**src/rtl/mem_stage.sv**
```systemverilog
// mem_stage: memory-access pipeline stage between execute and write-back.
// Runs one outstanding req/ack bus transaction for loads and stores, aligns and
// extends load data, and registers the write-back bundle.
// Optional macro MEM_MISALIGN_CHECK_EN: misaligned half/word/double accesses raise
// wb_excp and skip the bus; without it wb_excp stays 0 and accesses issue truncated.
module mem_stage (
    input  logic        clk,
    input  logic        rst,
    input  logic        ex_valid,
    output logic        ex_ready,
    input  logic [3:0]  ex_mem_op,
    input  logic [63:0] ex_result,
    input  logic [63:0] ex_store_data,
    input  logic [4:0]  ex_rd_addr,
    input  logic        ex_rd_wen,
    output logic        bus_req,
    output logic        bus_we,
    output logic [63:0] bus_addr,
    output logic [63:0] bus_wdata,
    output logic [7:0]  bus_wmask,
    input  logic        bus_ack,
    input  logic [63:0] bus_rdata,
    output logic        wb_valid,
    output logic [4:0]  wb_rd_addr,
    output logic        wb_rd_wen,
    output logic [63:0] wb_rd_data,
    output logic        wb_excp
);
    typedef enum logic {IDLE, BUSY} state_t;

    state_t      r_state;
    logic [3:0]  r_op;
    logic [2:0]  r_lane;
    logic [4:0]  r_rd_addr;
    logic        r_rd_wen;
    logic        r_bus_req;
    logic        r_bus_we;
    logic [63:0] r_bus_addr;
    logic [63:0] r_bus_wdata;
    logic [7:0]  r_bus_wmask;
    logic        r_wb_valid;
    logic [4:0]  r_wb_rd_addr;
    logic        r_wb_rd_wen;
    logic [63:0] r_wb_rd_data;
    logic        r_wb_excp;

    logic        w_xfer;
    logic        w_is_load;
    logic        w_is_store;
    logic        w_is_mem;
    logic        w_misalign;
    logic [1:0]  w_size_ex;
    logic [1:0]  w_size_r;
    logic        w_sign_r;
    logic [7:0]  w_mask_base;
    logic [7:0]  w_mask;
    logic [63:0] w_shifted;
    logic [63:0] w_load_data;

    // Access size: 0=byte, 1=half, 2=word, 3=double.
    function automatic logic [1:0] op_size(input logic [3:0] op);
        return op[3] ? op[1:0] : (op > 4'd4) ? 2'(op - 4'd5) : 2'(op - 4'd1);
    endfunction

    assign ex_ready    = (r_state == IDLE) & ~rst;
    assign w_xfer      = ex_valid & ex_ready;
    assign w_is_load   = (ex_mem_op >= 4'd1) && (ex_mem_op <= 4'd7);
    assign w_is_store  = (ex_mem_op >= 4'd8) && (ex_mem_op <= 4'd11);
    assign w_is_mem    = w_is_load | w_is_store;
    assign w_size_ex   = op_size(ex_mem_op);
    assign w_size_r    = op_size(r_op);
    assign w_sign_r    = r_op <= 4'd3;
    assign w_mask_base = (w_size_ex == 2'd0) ? 8'h01 : (w_size_ex == 2'd1) ? 8'h03 :
                         (w_size_ex == 2'd2) ? 8'h0F : 8'hFF;
    assign w_mask      = w_mask_base << ex_result[2:0];
    assign w_shifted   = bus_rdata >> {r_lane, 3'b000};
    assign w_load_data = (w_size_r == 2'd0) ? {{56{w_sign_r & w_shifted[7]}},  w_shifted[7:0]}  :
                         (w_size_r == 2'd1) ? {{48{w_sign_r & w_shifted[15]}}, w_shifted[15:0]} :
                         (w_size_r == 2'd2) ? {{32{w_sign_r & w_shifted[31]}}, w_shifted[31:0]} :
                         w_shifted;

`ifdef MEM_MISALIGN_CHECK_EN
    assign w_misalign = w_is_mem && (((w_size_ex == 2'd1) && ex_result[0]) ||
                                     ((w_size_ex == 2'd2) && (|ex_result[1:0])) ||
                                     ((w_size_ex == 2'd3) && (|ex_result[2:0])));
`else
    assign w_misalign = 1'b0;
`endif

    // FSM: accepts bundles in IDLE, holds the bus request in BUSY until ack, registers write-back.
    always_ff @(posedge clk) begin
        if (rst) begin
            r_state      <= IDLE;
            r_op         <= 4'd0;
            r_lane       <= 3'd0;
            r_rd_addr    <= 5'd0;
            r_rd_wen     <= 1'b0;
            r_bus_req    <= 1'b0;
            r_bus_we     <= 1'b0;
            r_bus_addr   <= 64'd0;
            r_bus_wdata  <= 64'd0;
            r_bus_wmask  <= 8'd0;
            r_wb_valid   <= 1'b0;
            r_wb_rd_addr <= 5'd0;
            r_wb_rd_wen  <= 1'b0;
            r_wb_rd_data <= 64'd0;
            r_wb_excp    <= 1'b0;
        end else begin
            r_wb_valid <= 1'b0;
            if (r_state == IDLE) begin
                if (w_xfer && (!w_is_mem || w_misalign)) begin
                    r_wb_valid   <= 1'b1;
                    r_wb_rd_addr <= ex_rd_addr;
                    r_wb_rd_wen  <= ~w_misalign & ex_rd_wen & (|ex_rd_addr);
                    r_wb_rd_data <= ex_result;
                    r_wb_excp    <= w_misalign;
                end else if (w_xfer) begin
                    r_state     <= BUSY;
                    r_op        <= ex_mem_op;
                    r_lane      <= ex_result[2:0];
                    r_rd_addr   <= ex_rd_addr;
                    r_rd_wen    <= w_is_load & ex_rd_wen & (|ex_rd_addr);
                    r_bus_req   <= 1'b1;
                    r_bus_we    <= w_is_store;
                    r_bus_addr  <= {ex_result[63:3], 3'b000};
                    r_bus_wdata <= w_is_store ? ex_store_data << {ex_result[2:0], 3'b000} : 64'd0;
                    r_bus_wmask <= w_mask;
                end
            end else if (bus_ack) begin
                r_state      <= IDLE;
                r_bus_req    <= 1'b0;
                r_wb_valid   <= 1'b1;
                r_wb_rd_addr <= r_rd_addr;
                r_wb_rd_wen  <= r_rd_wen;
                r_wb_rd_data <= r_bus_we ? 64'd0 : w_load_data;
                r_wb_excp    <= 1'b0;
            end
        end
    end

    assign bus_req    = r_bus_req;
    assign bus_we     = r_bus_we;
    assign bus_addr   = r_bus_addr;
    assign bus_wdata  = r_bus_wdata;
    assign bus_wmask  = r_bus_wmask;
    assign wb_valid   = r_wb_valid;
    assign wb_rd_addr = r_wb_rd_addr;
    assign wb_rd_wen  = r_wb_rd_wen;
    assign wb_rd_data = r_wb_rd_data;
    assign wb_excp    = r_wb_excp;
endmodule
```
**config.mk**
```make
export PLATFORM = ihp-sg13g2
export DESIGN_NAME = mem_stage
export DESIGN_NICKNAME = d
export VERILOG_FILES = /design/src/rtl/mem_stage.sv
export SDC_FILE = /design/constraint.sdc
export NUM_CORES = 1
export LEC_CHECK = 0
export ABC_AREA = 1
export BUFFER_PORTS_ARGS = -buffer_cell sg13g2_buf_2
export CAP_MARGIN = 20
export CORE_UTILIZATION = 50
export DETAILED_ROUTE_END_ITERATION = 16
export PLACE_DENSITY = 0.87
export SETUP_SLACK_MARGIN = 0.15
export SYNTH_ARGS = -nofsm -noshare
export SYNTH_HDL_FRONTEND = slang
export SYNTH_SLANG_ARGS = --single-unit
export TNS_END_PERCENT = 5
```
**constraint.sdc**
```tcl
create_clock -name clk -period 1.8 [get_ports clk]
set_clock_uncertainty 0.2 [all_clocks]
set_input_delay 0.18 -clock clk [delete_from_list [all_inputs] [get_ports clk]]
set_output_delay 0.18 -clock clk [all_outputs]
set_load 0.1 [all_outputs]
```
==> metrics.md, run 1 <==
| Metric | Value |
|---|---|
| Post-synth top area share | `39.7%` |
| Die area | `a little over 0.07 mm2` |
| Routed vias | `17600` |
| Worst VDD drop | `17.8 mV` |
| Detailed router's first-iteration violation count | `approximately 1800` |
| Placement Rows | `61` |
| Cells after DPL | `2755` |
| Antenna viol nets, final | `0` |
| Tcrit/Tclk final | `roughly 93%` |
| Area Overhead vs Synth | `30.9%` |
| Routed wl Metal4 | `approximately 9 mm` |
| Final setup fails | `0` |
| Mapped Cells | `between 2000 and 2500` |
| Pwr/cell area | `406 mW/mm2` |
| Max-fanout violation count | `0` |
| Filler cells | `2684` |
| Top cells by count, synth | `334 x a21oi_1, 313 x o21ai_1, 291 x nand2_1` |
| TritonCTS Sinks | `220` |
| Crit path time final | `1.68 ns` |
| Hold WC Path Type | `input port to flip-flop` |
| Final #Nets | `between 3000 and 4000` |
| Chip Width | `268 um` |
| Core Box Area | `0.0537 mm2` |
| Fin util | `between 60% and 70%` |
| Most Frequent Cell on Critical Path | `nand2_1` |
| Largest stage delay, worst path | `around 0.2 ns` |
| Crit-path max FO | `7` |
| Final HPWL DP | `65.1 mm` |
| DRC Markers | `0` |
| Via density | `6.13` |
| Top-count cell post-synth | `a21oi_1` |
| Grt total ovfl | `0` |
| Largest net degree at the start of global routing | `9` |
| Clock Latency Late Sink | `0.31 ns` |
| Die Y-Extent | `268 um` |
| I/O Pins | `417` |
| Metal2 WL | `40.5 mm` |
| Vias in the first global route | `16600` |
| # Taps | `0` |
| CP max stage cell | `dfrbpq_2` |
| Clock Pin Slew Worst Setup and Hold Paths | `0.03 ns` |
| Slew HR | `84.9%` |
| WS Path Type | `flip-flop to flip-flop` |
| Global-route wire length before repair | `121 mm` |
| Syn_area_per_cell | `13.6 um2` |
| PortBufs | `412` |
| Dominant cells by area after synthesis | `dfrbpq_1 40%, a21oi_1 11%, o21ai_1 10%` |
| P_leak | `~1400 nW` |
| Routed wire per std cell | `28.6 um` |
| Clock root buffer | `buf_8` |
| Synth unique cells | `33` |
| Metal3 wire length | `32.4 mm` |
| Pins Over Slew Limit | `0` |
| Total wire length | `82.1 mm` |
| CTS tree | `done` |
| Unrepaired setup endpoints after global routing | `true` |
| Top_reg_cell synth | `dfrbpq_1` |
| Fraction of layout cells with a size suffix above 1 | `25.4%` |
| Cells along the critical path | `buf_8, buf_4, buf_1, nand2_1, o21ai_1, mux2_1, nand2_1, nand2_1, nand2_1, nand2_1, nand2_1, nand2_2, nand2_2, a21oi_2` |
| Synthesis Warnings | `1` |
| Routability-driven placement congestion ratio | `around 0.63` |
| Register area share after synthesis | `39.7%` |
| Nature of the critical path startpoint | `flip-flop` |
| Initial core utilization | `50.6%` |
| Register bit total from synthesis | `220` |
| Setup crit end kind | `flip-flop` |
| TritonRoute pass-1 iters | `5` |
| Required @ worst endpoint | `1.78 ns` |
| Final worst setup slack | `0.122 ns` |
| CTS H-tree lvls | `2` |
| Status | `finished clean` |
| Global Route Usage Sum | `14.3%` |
| Cell type with the largest total area after synthesis | `dfrbpq_1` |
| CTS buffer count | `33` |
| Synth Cell Area | `0.0272 mm2` |
| Diodes inserted | `0` |
| Clock buffer depth | `3` |
| Final hold viol count | `0` |
| DP Worst Slack | `-0.0246 ns` |
| Antenna violations before repair | `0` |
| Crit path DAT | `1.65 ns` |
| Total of max-cap violations | `0` |
| Fmax | `around 600 MHz` |
| Non-Filler Instances | `about 2900` |
| Slew @ Worst Pin | `0.378 ns` |
==> layout make-up <==
type / count / area, um2 / share of cell area (%)
Sequential cell: 220 / 10800 / 30.3
Multi-Input combinational cell: 1421 / 13000 / 36.6
Tie cell: 224 / 1630 / 4.57
Clock buffer: 33 / 1390 / 3.90
Timing Repair Buffer: 814 / 7840 / 22.0
Clock inverter: 1 / 10.9 / 0.0306
Inverter: 163 / 914 / 2.57
==> per-stage QoR <==
stage          setup TNS, ns  instance area (um2)  total power, mW  hold slack, ns
2_1_floorplan              0                28800             9.53          0.0667
3_3_place_gp               0                32700             10.3          0.0735
3_5_place_dp         -0.0839                32700             10.4          0.0772
4_1_cts                    0                35400             14.3         0.00492
5_1_grt                    0                35600             14.8          0.0246
6_report                   0                35600             14.4          0.0311
==> where the power goes <==
group	switching, mW	total, mW	internal, mW
clock	1.43	3.89	2.46
sequential	0.126	7.13	7.00
combinational	2.41	3.42	1.01
==> routing by layer <==
layer | up-vias | GRT usage, % | share of wire [%]
Metal2 | 8024 | 37.5 | 49
Metal5 | - | 0 | 0.20
Metal4 | 43 | 1.95 | 11
Metal3 | 1218 | 20.0 | 39
Metal1 | 8355 | - | -
==> registers in the layout (all words and copies together) (netlist names) <==
register / flops
bus_addr: 61
r_rd_addr: 5
bus_wmask: 8
bus_req: 1
bus_wdata: 64
r_lane: 3
r_state: 1
wb_rd_wen: 1
bus_we: 1
wb_rd_addr: 5
wb_valid: 1
wb_rd_data: 64
r_rd_wen: 1
r_op: 4
==> cell families after synthesis <==
kind of cell | count (synthesis) | synth area share, %
compound gates | 754 | 26.6
other cells | 2 | 0.0534
buf+inv | 362 | 12.6
flops | 220 | 39.7
mux | 16 | 1.07
xor+xnor | 3 | 0.160
simple gates | 648 | 19.9
==> what timing repair did <==
item	4_1_cts	5_1_grt
hold buffers	75	0
pin swaps	4	8
hold endpoints to repair	142	0
setup endpoints to repair	52	132
setup buffers	3	9
resized for setup	16	39
==> placed cells by master, fill, tap and decap left out, drive strengths merged, types with 54 or more instances in the layout <==
cell	count
nand2	415
dfrbpq	220
o21ai	313
nor2	102
inv	164
tiehi	220
a21oi	379
buf	772
dlygate4sd3	75
nand2b	54
==> final timing paths <==
kind / startpoint / cells after the start / endpoint / slack [ns]
worst max register to register: r_lane[0] / 14 / wb_rd_data[37] / 0.12
worst min-delay path: bus_rdata[5] / 5 / wb_rd_data[5] / 0.03
worst max-delay path: r_lane[0] / 14 / wb_rd_data[37] / 0.12
worst min register to register: bus_addr[12] / 2 / bus_addr[12] / 0.09
==> critical path, delay by kind of cell, from the launching register on <==
family	cells	cell delay (ns)
simple gates	8	0.47
flops	1	0.20
compound gates	2	0.14
buf+inv	3	0.34
mux	1	0.19
Power figures use the tool's default switching activity.
==> run 2, diff against run 1 <==
CORE_MARGIN = 25   (was unset)
==> run 2 against run 1 <==
  * Sequential share of layout area decreased by 0.11 points
  * Die area increased by 11%
  * Worst hold slack improved by 0.011 ns
  * Non-clock buffer count rose by 15
  * Power about the same
  * Fmax rose by 1.3%
  * Register-to-register slack better by 0.02 ns
  * Sequential cell count unchanged
  * Highest routed layer unchanged
  * Cell area increased by 0.35%
  * Worst setup slack better by 0.021 ns
  * Largest cell class unchanged
  * Critical path type unchanged
  * Sequential power hardly changed
==> metrics.md, run 2 (synthesis gave the netlist of run 1 again) <==
| Metric | Value |
|---|---|
| Global Route Usage Sum | `13.2%` |
| Hold WC Path Type | `input port to flip-flop` |
| Most Frequent Cell on Critical Path | `buf_4` |
| Clock buffer depth | `3` |
| Clock Pin Slew Worst Setup and Hold Paths | `0.03 ns` |
| Hold slack | `0.0422 ns` |
| P_leak | `roughly 1400 nW` |
| Final setup fails | `0` |
| Commonest cells after routing, fill and taps aside | `473 x buf_2, 327 x a21oi_1, 313 x o21ai_1` |
| # Taps | `0` |
| Clock Latency Late Sink | `0.31 ns` |
| WS Path Type | `flip-flop to flip-flop` |
| Worst VDD drop | `10.4 mV` |
| Setup TNS | `0 ns` |
| Clock root buffer | `buf_8` |
| Crit path DAT | `1.65 ns` |
| Pwr/cell area | `approximately 400 mW/mm2` |
| Total of max-cap violations | `0` |
| Chip Width | `283 um` |
| I/O Pins | `417` |
| Crit path time final | `roughly 1.7 ns` |
| DRC Markers | `0` |
| Via density | `6.07` |
| Pins Over Slew Limit | `0` |
| Most common cell after layout, fill and taps aside | `buf_2` |
| Max-fanout violation count | `0` |
| PortBufs | `412` |
| Total wire length | `84.6 mm` |
| Crit-path max FO | `8` |
| Core Box Area | `0.0536 mm2` |
| Worst Reg-to-Reg Cells | `12` |
| CTS buffer count | `33` |
| Reg-to-Reg End | `wb_rd_data[10]` |
| Hold Path Origin | `bus_rdata[8]` |
| Grt total ovfl | `0` |
| Tcrit/Tclk final | `92.1%` |
| Antenna viol nets, final | `0` |
| Largest net degree at the start of global routing | `9` |
| Final HPWL DP | `68.2 mm` |
| Largest stage delay, worst path | `approximately 0.22 ns` |
| TritonCTS Sinks | `220` |
| Status | `finished clean` |
| Fmax | `603 MHz` |
| TritonRoute pass-1 iters | `5` |
| Endpoint, Worst Hold | `wb_rd_data[0]` |
| Fraction of layout cells with a size suffix above 1 | `25.8%` |
| Routability-driven placement congestion ratio | `0.632` |
| Final hold viol count | `0` |
| Routing usage on Metal4 | `under 10%` |
| Global-route Metal3 utilization | `19.2%` |
| Antenna violations before repair | `0` |
| Busiest grt layer | `Metal2` |
| CTS H-tree lvls | `2` |
| Area Overhead vs Synth | `31.4%` |
| Die area | `around 0.080 mm2` |
| GRT Metal2 Usage | `33.2%` |
| Diodes inserted | `0` |
| Final #Nets | `3098` |
| Cells along the critical path | `buf_8, buf_4, a21oi_1, o21ai_1, o21ai_1, nand2_2, buf_4, buf_4, buf_4, nand2_1, nand2_1, a21oi_1` |
| Reg2Reg Setup Slack | `~0.14 ns` |
| Required @ worst endpoint | `about 1.8 ns` |
| Vias in the first global route | `16700` |
| CP max stage cell | `dfrbpq_2` |
| Setup crit end kind | `flip-flop` |
| Slew @ Worst Pin | `around 0.37 ns` |
| Nature of the critical path startpoint | `flip-flop` |
| Hold path depth | `5` |
| Unrepaired setup endpoints after global routing | `true` |
| Initial core utilization | `approximately half` |
| Routed vias | `17500` |
| Worst flop-to-flop path startpoint | `r_lane[0]` |
| Global-route wire length before repair | `around 120 mm` |
| Slew HR | `85.1%` |
| Routed wire per std cell | `29.3 um` |
| CTS tree | `done` |
| Placement Rows | `61` |
| Die Y-Extent | `283 um` |
| Detailed router's first-iteration violation count | `roughly 1700` |
## run 2: cell count changes in the layout (fill, tap and decap cells not counted), moves of 3 or more
cell / change
buf_8: -5
nand2_1: -8
buf_4: +9
buf_1: +10
a21oi_2: +4
buf_2: +3
a21oi_1: -4
nand2_2: +8
## run 2: critical path: cells and delay by family (launching register included)
family                 cells  cell delay (ns)
AO/OA/AOI/OAI              4             0.39
buffers and inverters      5             0.56
flip-flops                 1             0.22
AND/OR/NAND/NOR            3             0.16
## run 2: metal layers
| metal | vias up | routed length (um) |
|---|---|---|
| Metal1 | 8380 | - |
| Metal2 | 7991 | 40700 |
| Metal3 | 1142 | 34700 |
| Metal4 | 24 | 9010 |
| Metal5 | - | 163 |
## run 2: what timing repair did
item	CTS	global route
gates resized for setup	6	48
setup buffers	0	12
pin swaps	0	9
endpoints found under the setup margin	50	83
hold buffers	73	0
endpoints found under the hold margin	141	0
## run 2: how the worst max path moves through the flow
| stage | startpoint | to | slack, ns | cells past startpoint |
|---|---|---|---|---|
| finish | r_lane[0] | wb_rd_data[10] | 0.14 | 12 |
| global route | r_lane[0] | wb_rd_data[14] | 0.08 | 12 |
| CTS | r_lane[0] | wb_rd_data[41] | 0.12 | 14 |
| detailed placement | r_lane[0] | wb_rd_data[14] | 0.03 | 11 |
| global placement | r_lane[0] | wb_rd_data[14] | 0.08 | 11 |
| floorplan | r_state | wb_rd_data[20] | 0.15 | 11 |
## run 2: area by class of cell
type                    instances  area (um2)
multi-input cells            1421       13100
fillers                      2639       17900
clock buffers                  33        1390
flip-flops and latches        220       10800
clock inverters                 1        10.9
inverters                     163         914
tie cells                     224        1630
repair buffers                829        7920
## run 2: through the flow
step	setup WS (ns)	cell area (um2)	total power, mW	utilization [%]	std cells
after global placement	0.0810	32800	10.3	61.3	2772
after floorplan	0.154	28800	9.53	-	2227
after CTS	0.124	35400	14.3	66.2	2879
after detailed placement	0.0348	32800	10.4	61.3	2772
after global routing	0.0764	35700	14.9	66.7	2891
final	0.143	35700	14.4	66.7	2891
## run 2: power by group
group	switching, mW	internal (mW)
Sequential	0.120	7.00
Clock	1.42	2.46
Combinational	2.43	1.01
Total	3.97	10.5
==> run 3, diff against run 2 <==
CTS_BUF_LIST = sg13g2_buf_2   (was unset)
==> run 3 against run 2 <==
  * Cell count up 5.7%
  * Sequential share of layout area decreased by 1.0 points
  * Via count rose by 11%
  * Clock power down 46%
  * Fmax decreased by 7.2%
  * Sequential cell count is the same
  * Register-to-register slack worse by 0.03 ns
  * Global-route usage grew 1.6 points
  * Largest cell class unchanged
  * Largest power group unchanged
  * Highest routed layer unchanged
==> metrics.md, run 3 (synthesis gave the netlist of run 1 again) <==
| Metric | Value |
|---|---|
| Filler cells | `between 2000 and 2500` |
| Pins Over Slew Limit | `0` |
| Placement Rows | `61` |
| Commonest cells after routing, fill and taps aside | `536 x buf_2, 324 x a21oi_1, 313 x o21ai_1` |
| # Taps | `0` |
| WS Path Type | `input port to flip-flop` |
| Crit-path max FO | `8` |
| Die area | `0.0802 mm2` |
| Flop pwr share | `a little over half` |
| I/O Pins | `approximately 420` |
| Clock power share | `16.2%` |
| Setup crit end kind | `flip-flop` |
| Fraction of layout cells with a size suffix above 1 | `26.6%` |
| Crit path launch | `ex_result[1]` |
| Required @ worst endpoint | `between 1.5 and 2 ns` |
| Most common cell after layout, fill and taps aside | `buf_2` |
| Initial core utilization | `50.7%` |
| Nature of the critical path startpoint | `input port` |
| Final worst setup slack | `roughly 0.015 ns` |
| PortBufs | `412` |
| Crit path DAT | `1.91 ns` |
| Clock buffer depth | `3` |
| DRC Markers | `0` |
| Clock Latency Late Sink | `0.48 ns` |
| Worst VDD drop | `roughly 8.3 mV` |
| Core Box Area | `roughly 0.054 mm2` |
| Final setup fails | `0` |
| Switching power | `4.01 mW` |
| Detailed router's first-iteration violation count | `roughly 2400` |
| CTS buffer count | `60` |
| Routed vias | `between 15000 and 20000` |
| Slew @ Worst Pin | `0.371 ns` |
| CTS tree | `done` |
| Metal3 wire length | `36.7 mm` |
| Area Overhead vs Synth | `36.0%` |
| TritonCTS Sinks | `220` |
| Hold Path Origin | `bus_rdata[16]` |
| Metal2 WL | `~44 mm` |
| Final HPWL DP | `68.2 mm` |
| Via density | `6.39` |
| Diodes inserted | `0` |
| Routability-driven placement congestion ratio | `0.632` |
| Total wire length | `97.4 mm` |
| Status | `finished clean` |
| Routed wl Metal4 | `15.8 mm` |
| Clock root buffer | `buf_2` |
| Final hold viol count | `0` |
| Total of max-cap violations | `0` |
| Pwr/cell area | `348 mW/mm2` |
| Chip Width | `283 um` |
| Tcrit/Tclk final | `99.2%` |
| Switch share | `31.2%` |
| Worst flop-to-flop path startpoint | `r_lane[1]` |
| Hold WC Path Type | `input port to flip-flop` |
| Fmax | `between 500 and 600 MHz` |
| Crit path time final | `1.79 ns` |
| Setup TNS | `0 ns` |
| CTS H-tree lvls | `3` |
| DP Worst Slack | `0.0348 ns` |
| Largest net degree at the start of global routing | `9` |
| Die Y-Extent | `around 280 um` |
| Global Route Usage Sum | `14.8%` |
| Clock Pin Slew Worst Setup and Hold Paths | `0.06 ns` |
| TritonRoute pass-1 iters | `8` |
| Global-route wire length before repair | `136 mm` |
| Unrepaired setup endpoints after global routing | `true` |
| Vias in the first global route | `17800` |
| Post-Layout Inst Area | `0.0370 mm2` |
| Logic gate share of total power | `slightly below 30%` |
| Antenna viol nets, final | `0` |
| Max-fanout violation count | `0` |
| Antenna violations before repair | `1` |
| Grt total ovfl | `0` |
| Slew HR | `85.2%` |
| Routed wire per std cell | `31.9 um` |
| P_leak | `between 1000 and 1500 nW` |
| Internal power | `8.87 mW` |
| Post-placement cell area | `between 0.03 and 0.04 mm2` |
| Final #Nets | `~3200` |
==> run 3: power groups by stage <==
stage	clock network, mW	registers [mW]	logic [mW]
after floorplan	0	8.07	1.46
after global placement	0	7.16	3.16
after detailed placement	0	7.17	3.22
after CTS	2.02	7.06	3.47
after global routing	2.30	7.07	3.92
final	2.09	7.07	3.72
==> run 3: final timing paths <==
| kind | to | slack [ns] | cells after the start |
|---|---|---|---|
| worst max-delay path | bus_wdata[55] | 0.01 | 10 |
| worst min register to register | bus_addr[51] | 0.09 | 2 |
| worst min-delay path | wb_rd_data[0] | 0.03 | 7 |
| worst max register to register | wb_rd_data[5] | 0.11 | 8 |
==> run 3: what timing repair did <==
item,CTS,global route
setup endpoints to repair,63,126
resized for setup,9,88
pin swaps,0,14
endpoints found under the hold margin,210,5
hold buffers,170,4
setup buffers,0,15
cloned,0,0
==> run 3: layout make-up <==
| class | count | area [um2] | area share (%) |
|---|---|---|---|
| tie | 224 | 1630 | 4.40 |
| clock inverter | 30 | 172 | 0.466 |
| timing repair buffer | 933 | 9730 | 26.3 |
| multi-input combinational | 1421 | 13200 | 35.6 |
| sequential | 220 | 10800 | 29.2 |
| clock buffer | 65 | 590 | 1.59 |
| inverter | 163 | 918 | 2.48 |
==> run 3: per-layer routing <==
metal,global-route usage [%],share of wire [%],vias to the layer above
Metal4,4.27,16,152
Metal3,19.9,38,1916
Metal2,37.2,45,8781
Metal1,-,-,8667
Metal5,0,0.74,-
==> run 3: per-stage QoR <==
stage	hold slack (ns)	power, mW	util [%]	instances
floorplan	0.0667	9.53	-	2227
global placement	0.0732	10.3	61.3	2772
detailed placement	0.0773	10.4	61.3	2772
CTS	0.00320	12.6	67.9	3037
global route	0.000633	13.3	69.0	3056
finish	0.0268	12.9	69.0	3056
==> run 3: critical path, cell delays in order <==
cell	delay [ns]
buf_2	0.08
dlygate4sd3_1	0.39
buf_1	0.14
buf_1	0.14
buf_2	0.15
a21oi_1	0.12
o21ai_1	0.08
dlygate4sd3_1	0.42
a22oi_1	0.12
a21oi_1	0.09
